### config.mk
export PLATFORM = asap7
export DESIGN_NAME = mux_seq_n
export DESIGN_NICKNAME = d
export VERILOG_FILES = /design/src/rtl/mux_seq_n.sv
export SDC_FILE = /design/constraint.sdc
export NUM_CORES = 1
export LEC_CHECK = 0
export BUFFER_PORTS_ARGS = -buffer_cell BUFx2_ASAP7_75t_R
export CAP_MARGIN = 40
export CORE_UTILIZATION = 63
export CORNER = BC
export DETAILED_ROUTE_END_ITERATION = 12
export HOLD_SLACK_MARGIN = 12.0
export MAX_ROUTING_LAYER = M5
export PLACE_DENSITY_LB_ADDON = 0.15
export SLEW_MARGIN = 20
export SYNTH_ARGS = -nofsm -noshare
export SYNTH_HDL_FRONTEND = slang
export SYNTH_SLANG_ARGS = --single-unit
### constraint.sdc
# times in ps, capacitances in fF
create_clock -name clk -period 590 [get_ports clk]
set_input_delay 59 -clock clk [delete_from_list [all_inputs] [get_ports clk]]
set_output_delay 59 -clock clk [all_outputs]
set_load 3 [all_outputs]
### src/rtl/mux_seq_n.sv
// Registered N:1 lane selector: captures an N-lane vector in one handshake and
// delivers lanes either streamed 0..N-1 or by random-access index.
//
// state  | meaning
// IDLE   | waiting for a vector; in_ready high
// STREAM | presenting lanes 0..N-1 in order, one per accepted beat
// ACCESS | serving indexed read requests until done
module mux_seq_n #(
    parameter int WIDTH = 16,
    parameter int N     = 16
) (
    input  logic                   clk,
    input  logic                   rst_n,
    input  logic                   in_valid,
    output logic                   in_ready,
    input  logic [N*WIDTH-1:0]     in_data,
    input  logic                   mode,
    input  logic                   sel_valid,
    input  logic [$clog2(N)-1:0]   sel,
    input  logic                   done,
    output logic                   out_valid,
    input  logic                   out_ready,
    output logic [WIDTH-1:0]       out_data,
    output logic [$clog2(N)-1:0]   out_index,
    output logic                   out_last
);

    localparam int SEL_W = $clog2(N);

    typedef enum logic [1:0] {
        IDLE   = 2'd0,
        STREAM = 2'd1,
        ACCESS = 2'd2
    } state_t;

    state_t             state, state_d;
    logic [N*WIDTH-1:0] buffer, buffer_d;
    logic               in_ready_d;
    logic               out_valid_d;
    logic [WIDTH-1:0]   out_data_d;
    logic [SEL_W-1:0]   out_index_d;
    logic               out_last_d;
    logic [SEL_W-1:0]   next_index;

    // Explicit compare per lane so indices >= N decode to zero.
    function automatic logic [WIDTH-1:0] pick(input logic [N*WIDTH-1:0] vec,
                                              input logic [SEL_W-1:0]   idx);
        logic [WIDTH-1:0] r;
        r = '0;
        for (int k = 0; k < N; k++) begin
            if (idx == SEL_W'(k)) r = vec[k*WIDTH +: WIDTH];
        end
        return r;
    endfunction

    assign next_index = out_index + SEL_W'(1);
    assign in_ready_d = (state_d == IDLE);

    always_comb begin
        state_d     = state;
        buffer_d    = buffer;
        out_valid_d = out_valid;
        out_data_d  = out_data;
        out_index_d = out_index;
        out_last_d  = out_last;
        case (state)
            IDLE: begin
                if (in_valid && in_ready) begin
                    buffer_d = in_data;
                    if (!mode) begin
                        state_d     = STREAM;
                        out_valid_d = 1'b1;
                        out_data_d  = in_data[WIDTH-1:0];
                        out_index_d = '0;
                        out_last_d  = 1'b0;
                    end else begin
                        state_d     = ACCESS;
                        out_valid_d = 1'b0;
                        out_last_d  = 1'b0;
                    end
                end
            end
            STREAM: begin
                if (out_valid && out_ready) begin
                    if (out_last) begin
                        state_d     = IDLE;
                        out_valid_d = 1'b0;
                        out_last_d  = 1'b0;
                    end else begin
                        out_index_d = next_index;
                        out_data_d  = pick(buffer, next_index);
                        out_last_d  = (next_index == SEL_W'(N-1));
                    end
                end
            end
            ACCESS: begin
                // done has priority and drops any undelivered beat
                if (done) begin
                    state_d     = IDLE;
                    out_valid_d = 1'b0;
                end else begin
                    if (out_valid && out_ready) out_valid_d = 1'b0;
                    if (sel_valid && (!out_valid || out_ready)) begin
                        out_valid_d = 1'b1;
                        out_index_d = sel;
                        out_data_d  = pick(buffer, sel);
                        out_last_d  = 1'b0;
                    end
                end
            end
            default: begin
                state_d     = IDLE;
                out_valid_d = 1'b0;
                out_last_d  = 1'b0;
            end
        endcase
    end

    always_ff @(posedge clk or negedge rst_n) begin
        if (!rst_n) state <= IDLE;
        else        state <= state_d;
    end

    always_ff @(posedge clk or negedge rst_n) begin
        if (!rst_n) begin
            buffer    <= '0;
            in_ready  <= 1'b0;
            out_valid <= 1'b0;
            out_data  <= '0;
            out_index <= '0;
            out_last  <= 1'b0;
        end else begin
            buffer    <= buffer_d;
            in_ready  <= in_ready_d;
            out_valid <= out_valid_d;
            out_data  <= out_data_d;
            out_index <= out_index_d;
            out_last  <= out_last_d;
        end
    end

endmodule

==> results of run 1 <==
## cell usage after synthesis, types with 16 or more instances
| cell | n |
|---|---|
| OR4x1 | 18 |
| OAI21x1 | 26 |
| DFFASRHQNx1 | 281 |
| BUFx2 | 122 |
| OA21x2 | 52 |
| AOI21x1 | 27 |
| OR2x2 | 42 |
| OA211x2 | 57 |
| OA222x2 | 47 |
| AND2x2 | 45 |
| NOR2x1 | 252 |
| AO21x1 | 331 |
| OA33x2 | 16 |
| BUFx3 | 18 |
| INVx1 | 58 |
| NAND2x1 | 57 |
| OA22x2 | 49 |
| AND3x1 | 22 |
| AO221x1 | 46 |
| OR3x1 | 66 |
## power by group through the flow
stage               sequential (mW)  clock, mW  combinational [mW]
CTS                            1.74      0.607                1.99
global placement               1.75          0                1.83
global route                   1.77      0.632                2.13
detailed placement             1.75          0                1.87
finish                         1.78      0.619                2.09
floorplan                      1.56          0                1.67
## kinds of logic (layout without fill, tap and decap cells)
kind of cell | after synthesis | in the layout | share of synthesized area
and+or+nand+nor | 524 | 524 | 0.189
other | 1 | 281 | 0.000177
buffers and inverters | 209 | 1005 | 0.0571
DFF | 281 | 281 | 0.431
AOI/OAI and AO/OA | 700 | 700 | 0.323
## critical path: cells and delay by family, from the launching register on
| kind | cells | cell delay, ps |
|---|---|---|
| AOI/OAI and AO/OA | 3 | 51 |
| buffers and inverters | 1 | 73 |
| DFF | 1 | 101 |
| and+or+nand+nor | 3 | 158 |
## per-stage QoR
step,std cells,hold WS (ps),power (mW),util,worst slack [ps]
final,2937,9.28,4.49,0.840,183
after global routing,2937,11.1,4.53,0.840,179
after CTS,2833,-6.97,4.33,0.820,201
after detailed placement,2308,39.9,3.62,0.710,195
after global placement,2304,39.8,3.58,0.708,201
after floorplan,1995,37.2,3.22,-,340
## metal layers
metal,vias to the layer above,part of all wire,global-route usage
M5,0,0.054,0.0595
M2,12600,0.26,0.471
M1,8099,-,-
M6,0,0,-
M7,-,0,-
M4,505,0.20,0.0765
M3,3586,0.49,0.443
## layout by cell type (no fill, tap or decap), types with 5 or more instances in the layout
cell	n
BUFx2	871
AO21x1	331
DFFASRHQNx1	281
TIEHIx1	281
NOR2x1	252
OR3x1	66
INVx1	58
NAND2x1	57
OA211x2	57
OA21x2	52
OA22x2	49
OA222x2	47
AO221x1	46
AND2x2	45
OR2x2	42
BUFx8	35
AOI21x1	27
OAI21x1	26
AND3x1	22
OR4x1	18
OA33x2	16
BUFx3	15
AND4x1	12
OA31x2	11
OAI22x1	10
AOI221x1	8
AOI22x1	8
BUFx6f	6
AO22x1	5
BUFx12	5
## registers in the layout, indices dropped and copies added, names as in the netlist
| signal | count |
|---|---|
| state | 2 |
| buffer | 256 |
| in_ready | 1 |
| out_index | 4 |
| out_valid | 1 |
| out_data | 16 |
| out_last | 1 |
## how the worst max path moves through the flow
stage,to,depth (start not counted),slack [ps]
detailed placement,out_data[9]$_DFFE_PN0P_,8,195
CTS,out_data[2]$_DFFE_PN0P_,7,201
floorplan,out_data[0]$_DFFE_PN0P_,8,340
global placement,out_data[13]$_DFFE_PN0P_,8,201
finish,out_data[2]$_DFFE_PN0P_,7,183
global route,out_data[2]$_DFFE_PN0P_,7,179
## area by class of cell
class | instances | area (µm²)
inverters | 63 | 2.84
clock buffers | 50 | 8.11
multi-input cells | 1224 | 127
well taps | 146 | 4.26
fillers | 1551 | 62.5
tie cells | 281 | 12.3
clock inverters | 2 | 0.146
repair buffers | 890 | 66.3
flip-flops and latches | 281 | 107
==> flow_summary.ini, run 1 <==
[floorplan]
core_area_um2 = 390
die-area_um2 = 476
die_h_um = 21.8
fp.dieW_um = 21.8
ios = 290
start_util = 0.635
rows = 73

[run]
cap_violations = 0

[placed_design]
place_area_um2 = 277
dp_hpwl_mm = 6.06
io_buffers = 289
gp_congestion = 0.900

[setup_path]
worst_ep_required_time_ps = 661
cpPeakStageDelay_ps = 101
critPathSlowestCell = DFFASRHQNx1
crit_chain = INVx1 -> OR4x1 -> NAND2x1 -> AO221x1 -> AO21x1 -> AND4x1 -> AOI22x1
reg2regPathDepth = 7
r2r-start = out_index[1]$_DFFE_PN0P_
cp_max_fo = 23
crit_arrival_ps = 478
startpoint_type = flop
startpoint = out_index[1]$_DFFE_PN0P_
r2r_slack_ps = 183
regToRegEndpoint = out_data[2]$_DFFE_PN0P_
worst-setup-path-type = reg2reg
end_kind = flop

[synth]
synth.area.top_cells = DFFASRHQNx1, AO21x1, NOR2x1
yosys_register_bits = 281
yosys_warnings = 1
synth_flop_cell = DFFASRHQNx1
syn_avg_cell_area_um2 = 0.144
async_flop_share = 1.00
yosys.area.top_type = DFFASRHQNx1
syn_area_um2 = 247
yosysUniqueCellTypes = 39
yosysSeqAreaShare = 0.431
synth_top_area_share = 0.431
netlist_instances = 1715

[grt]
grt_overflow = 0
grt_pass1_wl_mm = 12.7
grt_util_all_layers = 0.279
grt_max_degree = 93
grt_pass1_vias = 21300

[power]
sw_frac_of_total = 0.410
comb_power_share = 0.467
clkPwrFrac = 0.138
cellPowerDensity_nw_per_um2 = 13700
peakVddDrop_mv = 4.27
p_switching_mw = 1.84
p_int_mw = 2.65
power_frac_seq = 0.395
leakagePower_nw = 165

[detailed_routing]
wl_m3_mm = 4.44
m4_length_mm = 1.77
firstDrtPassIters = 6
remaining_drc_errors = 0
routed-via-count = 24800
wire_per_inst_um = 3.09
wl_mm = 9.06
drt_iter0_drc = 1026
avgViaCountPerCell = 8.45
wirelength_m2_mm = 2.35
final_antenna_net_count = 0

[cts]
clk_latency_ps = 84
cts_tree = done
cts_root_buf = BUFx4
post_cts_resized = 0
postCtsHoldBufs = 473
cts.path.max_buffers = 3
cts.sinks = 281
cts_buffers = 31
htreeDepth = 1
cts.clk_slew.worst_paths_ps = 13
postCtsSetupBuffers = 0

[timing]
rsz0062_at_grt = no
skew_ps = 7.85
period_share = 0.690
finalSetupTns_ps = 0
report.final.slew_viol_count = 0
max_clock_freq_ghz = 2.46
finalSetupViolations = 0
tightest_slew_ps = 177
finalHoldViolCount = 0
period_needed_ps = 407
slew_headroom = 0.446

[layout]
layout-drive-gt1-share = 0.456
area.growth.synth_to_final_pct = 32.3
final_area_um2 = 327
layout.nets = 3039
antennaDiodeCount = 0

[worst_hold_path]
hold_class = in2async

[run_status]
status = finished clean
Note: power is estimated with default switching activity, not from simulation.
==> run 2, diff against run 1 <==
--- a/config.mk
+++ b/config.mk
@@ -7,7 +7,7 @@
 export LEC_CHECK = 0
 export BUFFER_PORTS_ARGS = -buffer_cell BUFx2_ASAP7_75t_R
 export CAP_MARGIN = 40
-export CORE_UTILIZATION = 63
+export CORE_UTILIZATION = 53
 export CORNER = BC
 export DETAILED_ROUTE_END_ITERATION = 12
 export HOLD_SLACK_MARGIN = 12.0
==> constraint.sdc (replaced) <==
# times in ps, capacitances in fF
create_clock -name clk -period 370 [get_ports clk]
set_input_delay 37 -clock clk [delete_from_list [all_inputs] [get_ports clk]]
set_output_delay 37 -clock clk [all_outputs]
set_load 3 [all_outputs]
==> flow_summary.ini, run 2 (synthesis results as in run 1) <==
[placed_design]
io_buffers = 289
gp_congestion = 0.767
dp_hpwl_mm = 6.38
dp_slack_ps = 61.9

[layout]
final_common_cell = BUFx2
antennaDiodeCount = 0
reg_top3 = buffer (256), out_data (16), out_index (4)
largest_reg_flops = 256
layout.nets = 3226
largest_register = buffer
area.growth.synth_to_final_pct = 37.7
layout-drive-gt1-share = 0.489
final_cell_mix = BUFx2, AO21x1, DFFASRHQNx1, TIEHIx1, NOR2x1

[floorplan]
rows = 79
die_h_um = 23.6
die-area_um2 = 557
ios = 290
fp.dieW_um = 23.6
core_area_um2 = 460
start_util = 0.538

[cts]
cts.sinks = 281
cts.path.max_buffers = 3
cts_root_buf = BUFx8
cts_tree = done
post_cts_resized = 0
cts_buffers = 16
htreeDepth = 1
postCtsSetupBuffers = 0
postCtsHoldBufs = 474
clk_latency_ps = 70
cts.clk_slew.worst_paths_ps = 21

[setup_path]
startpoint_type = flop
worst_ep_required_time_ps = 432
worst-setup-path-type = reg2reg
path_delay_family = simple AND/OR/NAND/NOR gates
crit_arrival_ps = 368
startpoint = out_index[0]$_DFFE_PN0P_
path_buf_inv = 2
critPathSlowestCell = NAND2x1
crit_chain = INVx1 -> BUFx6f -> NAND2x1 -> OA22x2 -> OA222x2 -> AND3x1 -> OAI21x1 -> OA31x2
r2r-start = out_index[0]$_DFFE_PN0P_
cp_max_fo = 23
end_kind = flop
cpPeakStageDelay_ps = 62

[detailed_routing]
wire_per_inst_um = 2.94
m4_length_mm = 1.58
remaining_drc_errors = 0
wirelength_m2_mm = 2.73
dr.max_layer_used = M5
wl_mm = 9.20
wl_m3_mm = 4.41
routed-via-count = 24900
firstDrtPassIters = 7
avgViaCountPerCell = 7.95
drt_iter0_drc = 968
final_antenna_net_count = 0

[timing]
slew_headroom = 0.333
tightest_slew_ps = 213
setup_ws_ps = 64.2
max_clock_freq_ghz = 3.27
period_share = 0.827
rsz0062_at_grt = no
period_needed_ps = 306
finalHoldViolCount = 0
finalSetupTns_ps = 0
report.final.slew_viol_count = 0
skew_ps = 9.59
finalSetupViolations = 0

[grt]
grt_overflow = 0
grt_pass1_wl_mm = 12.5
grt_pass1_vias = 20100
grt_util_all_layers = 0.237
grt_max_degree = 63

[power]
peakVddDrop_mv = 11.5
leakagePower_nw = 173
finalPower_mw = 7.56
cellPowerDensity_nw_per_um2 = 22200

[worst_hold_path]
hold_class = in2reg
min_from = in_data[120]

[run_status]
status = finished clean

[run]
cap_violations = 0
run 2: metrics by stage:
step	utilization	area, µm²	hold WS, ps	std cells
finish	0.741	340	13.5	3126
detailed placement	0.605	278	39.2	2337
CTS	0.694	319	-18.6	2838
global route	0.741	340	11.6	3126
global placement	0.605	278	38.8	2337
floorplan	-	259	20.1	1995
run 2: routing by layer:
layer,GRT usage,vias to the layer above
M2,0.415,13100
M7,-,-
M3,0.358,2896
M1,-,8463
M6,-,0
M5,0.0499,0
M4,0.0720,409
run 2: layout make-up:
type	count	area [µm²]
multi-input combinational	1224	127
fill	2150	119
sequential	281	107
timing repair buffer	1092	81.2
tie	281	12.3
clock buffer	24	6.09
tap	158	4.61
inverter	63	2.84
clock inverter	3	0.292
run 2: path summary, 6_finish.rpt:
path | slack, ps | to | cells after the start
setup / recovery | 64 | out_data[7]$_DFFE_PN0P_ | 8
hold / removal | 13 | buffer[120]$_DFFE_PN0P_ | 5
setup reg to reg | 64 | out_data[7]$_DFFE_PN0P_ | 8
hold reg to reg | 41 | out_data[2]$_DFFE_PN0P_ | 1
max in group asynchronous | 268 | buffer[93]$_DFFE_PN0P_ | 5
min in group asynchronous | 23 | buffer[47]$_DFFE_PN0P_ | 5
run 2: worst register-to-register path, delay by kind of cell, from the launching register on:
family | cells | stage delay (ps)
flip-flops | 1 | 44
AO/OA/AOI/OAI | 4 | 99
buffers and inverters | 2 | 69
AND/OR/NAND/NOR | 2 | 89
run 2: power by group:
part           leakage [nW]  total (mW)  switching (mW)  internal (mW)
sequential             32.4        2.80           0.834           1.97
clock                  6.18       0.872           0.411          0.461
combinational           134        3.89            1.79           2.10
==> run 3, diff against run 2 <==
--- a/config.mk
+++ b/config.mk
@@ -7,7 +7,7 @@
 export LEC_CHECK = 0
 export BUFFER_PORTS_ARGS = -buffer_cell BUFx2_ASAP7_75t_R
 export CAP_MARGIN = 40
-export CORE_UTILIZATION = 53
+export CORE_UTILIZATION = 58
 export CORNER = BC
 export DETAILED_ROUTE_END_ITERATION = 12
 export HOLD_SLACK_MARGIN = 12.0
==> constraint.sdc (replaced) <==
# times in ps, capacitances in fF
create_clock -name clk -period 310 [get_ports clk]
set_input_delay 31 -clock clk [delete_from_list [all_inputs] [get_ports clk]]
set_output_delay 31 -clock clk [all_outputs]
set_load 3 [all_outputs]
==> flow_summary.ini, run 3 (synthesis results as in run 1) <==
[run_status]
status = finished clean

[grt]
grt_pass1_wl_mm = 12.9
grt_max_degree = 90
grt_util_all_layers = 0.270
grt_overflow = 0
grt_pass1_vias = 21400

[detailed_routing]
routed-via-count = 28000
remaining_drc_errors = 0
wire_per_inst_um = 3.09
firstDrtPassIters = 5
drt_iter0_drc = 1258
wl_mm = 10.6
avgViaCountPerCell = 8.14
final_antenna_net_count = 0

[placed_design]
io_buffers = 289
gp_congestion = 0.777
dp.cells = 2361
place_area_um2 = 281
dp_hpwl_mm = 6.42
dp_slack_ps = 34.5

[floorplan]
core_area_um2 = 422
fp.dieW_um = 22.6
die-area_um2 = 513
rows = 76
die_h_um = 22.6
start_util = 0.586
ios = 290

[setup_path]
worstSetupEndpoint = out_data[11]$_DFFE_PN0P_
worst_ep_required_time_ps = 378
path_delay_family = simple AND/OR/NAND/NOR gates
critPathSlowestCell = DFFASRHQNx1
cpPeakStageDelay_ps = 62
path_buf_inv = 2
reg2regPathDepth = 8
startpoint_type = flop
regToRegEndpoint = out_data[11]$_DFFE_PN0P_
startpoint = out_index[1]$_DFFE_PN0P_
crit_arrival_ps = 356
worst-path-stages = 8
crit_chain = INVx1 -> OR4x1 -> BUFx3 -> NAND2x1 -> AO221x1 -> AO21x1 -> AND4x1 -> AOI22x1
worst-setup-path-type = reg2reg
cp_max_fo = 16
r2r-start = out_index[1]$_DFFE_PN0P_
r2r_slack_ps = 22
end_kind = flop

[layout]
layout-drive-gt1-share = 0.539
largest_register = buffer
layoutNonFillerInstCount = 3444
layout.nets = 3538
seqCellArea_um2 = 107
multiInputGateArea_um2 = 127
antennaDiodeCount = 0
nFillCells = 1536
reg_top3 = buffer (256), out_data (16), out_index (4)
final_area_um2 = 365
area.growth.synth_to_final_pct = 47.8
largest_reg_flops = 256
final_common_cell = BUFx2
final_cell_mix = BUFx2, AO21x1, DFFASRHQNx1, TIEHIx1, NOR2x1

[timing]
finalSetupViolations = 0
skew_ps = 5.46
rsz0062_at_grt = no
setup_ws_ps = 22.3
period_needed_ps = 288
max_clock_freq_ghz = 3.48
report.final.slew_viol_count = 0
finalSetupTns_ps = 0
period_share = 0.928
tightest_slew_ps = 230
finalHoldViolCount = 0
slew_headroom = 0.281

[worst_hold_path]
hold_class = in2reg
min_path_cells = 5

[cts]
postCtsSetupBuffers = 0
cts.path.max_buffers = 3
htreeDepth = 2
clk_latency_ps = 77
cts.sinks = 281
cts.clk_slew.worst_paths_ps = 13
cts_root_buf = BUFx4
cts_tree = done
cts_buffers = 34

[power]
peakVddDrop_mv = 10.5
finalPower_mw = 9.55
cellPowerDensity_nw_per_um2 = 26100
leakagePower_nw = 189

[run]
cap_violations = 0
-- run 3: worst min-delay path by stage --
stage                                          to               startpoint
after global routing        buffer[7]$_DFFE_PN0P_               in_data[7]
after global placement         state[0]$_DFF_PN0_                     mode
after CTS                  buffer[59]$_DFFE_PN0P_              in_data[59]
final                       buffer[7]$_DFFE_PN0P_               in_data[7]
after detailed placement  out_data[2]$_DFFE_PN0P_  out_data[2]$_DFFE_PN0P_
after floorplan             buffer[0]$_DFFE_PN0P_                    rst_n
-- run 3: final cells by class --
type,count,area share
clock inverter,3,0.00128
inverter,63,0.00778
timing repair buffer,1386,0.283
multi-input combinational,1224,0.346
tie,281,0.0336
tap,152,0.0121
sequential,281,0.292
clock buffer,54,0.0239
-- run 3: metal layers --
layer / vias to the layer above / wire, µm / GRT usage
M7: - / 0 / -
M4: 729 / 2200 / 0.102
M1: 9099 / - / -
M5: 0 / 746 / 0.0741
M3: 4136 / 5120 / 0.407
M2: 14100 / 2570 / 0.439
M6: 0 / 0 / -
-- run 3: worst register-to-register path: cells and delay by family (launching register included) --
| family | cells | stage delay (ps) |
|---|---|---|
| AND/OR/NAND/NOR | 3 | 101 |
| flip-flops | 1 | 62 |
| AO/OA/AOI/OAI | 3 | 49 |
| buffers and inverters | 2 | 68 |
-- run 3: timing repair --
action                                  CTS  global route
endpoints found under the hold margin   357           357
endpoints found under the setup margin    0             0
hold buffers                            486           540
resized for setup                         0             0
-- run 3: per-stage QoR --
stage          hold WS [ps]   util
3_5_place_dp           41.7  0.666
4_1_cts               -32.2  0.772
3_3_place_gp           42.2  0.666
2_1_floorplan          14.1      -
6_report               15.0  0.865
5_1_grt                11.6  0.865
-- run 3: power breakdown --
group	internal [mW]	switching (mW)	total [mW]	leakage, nW
sequential	2.35	1.02	3.37	32.4
combinational	2.62	2.29	4.91	149
clock	0.722	0.541	1.26	7.72
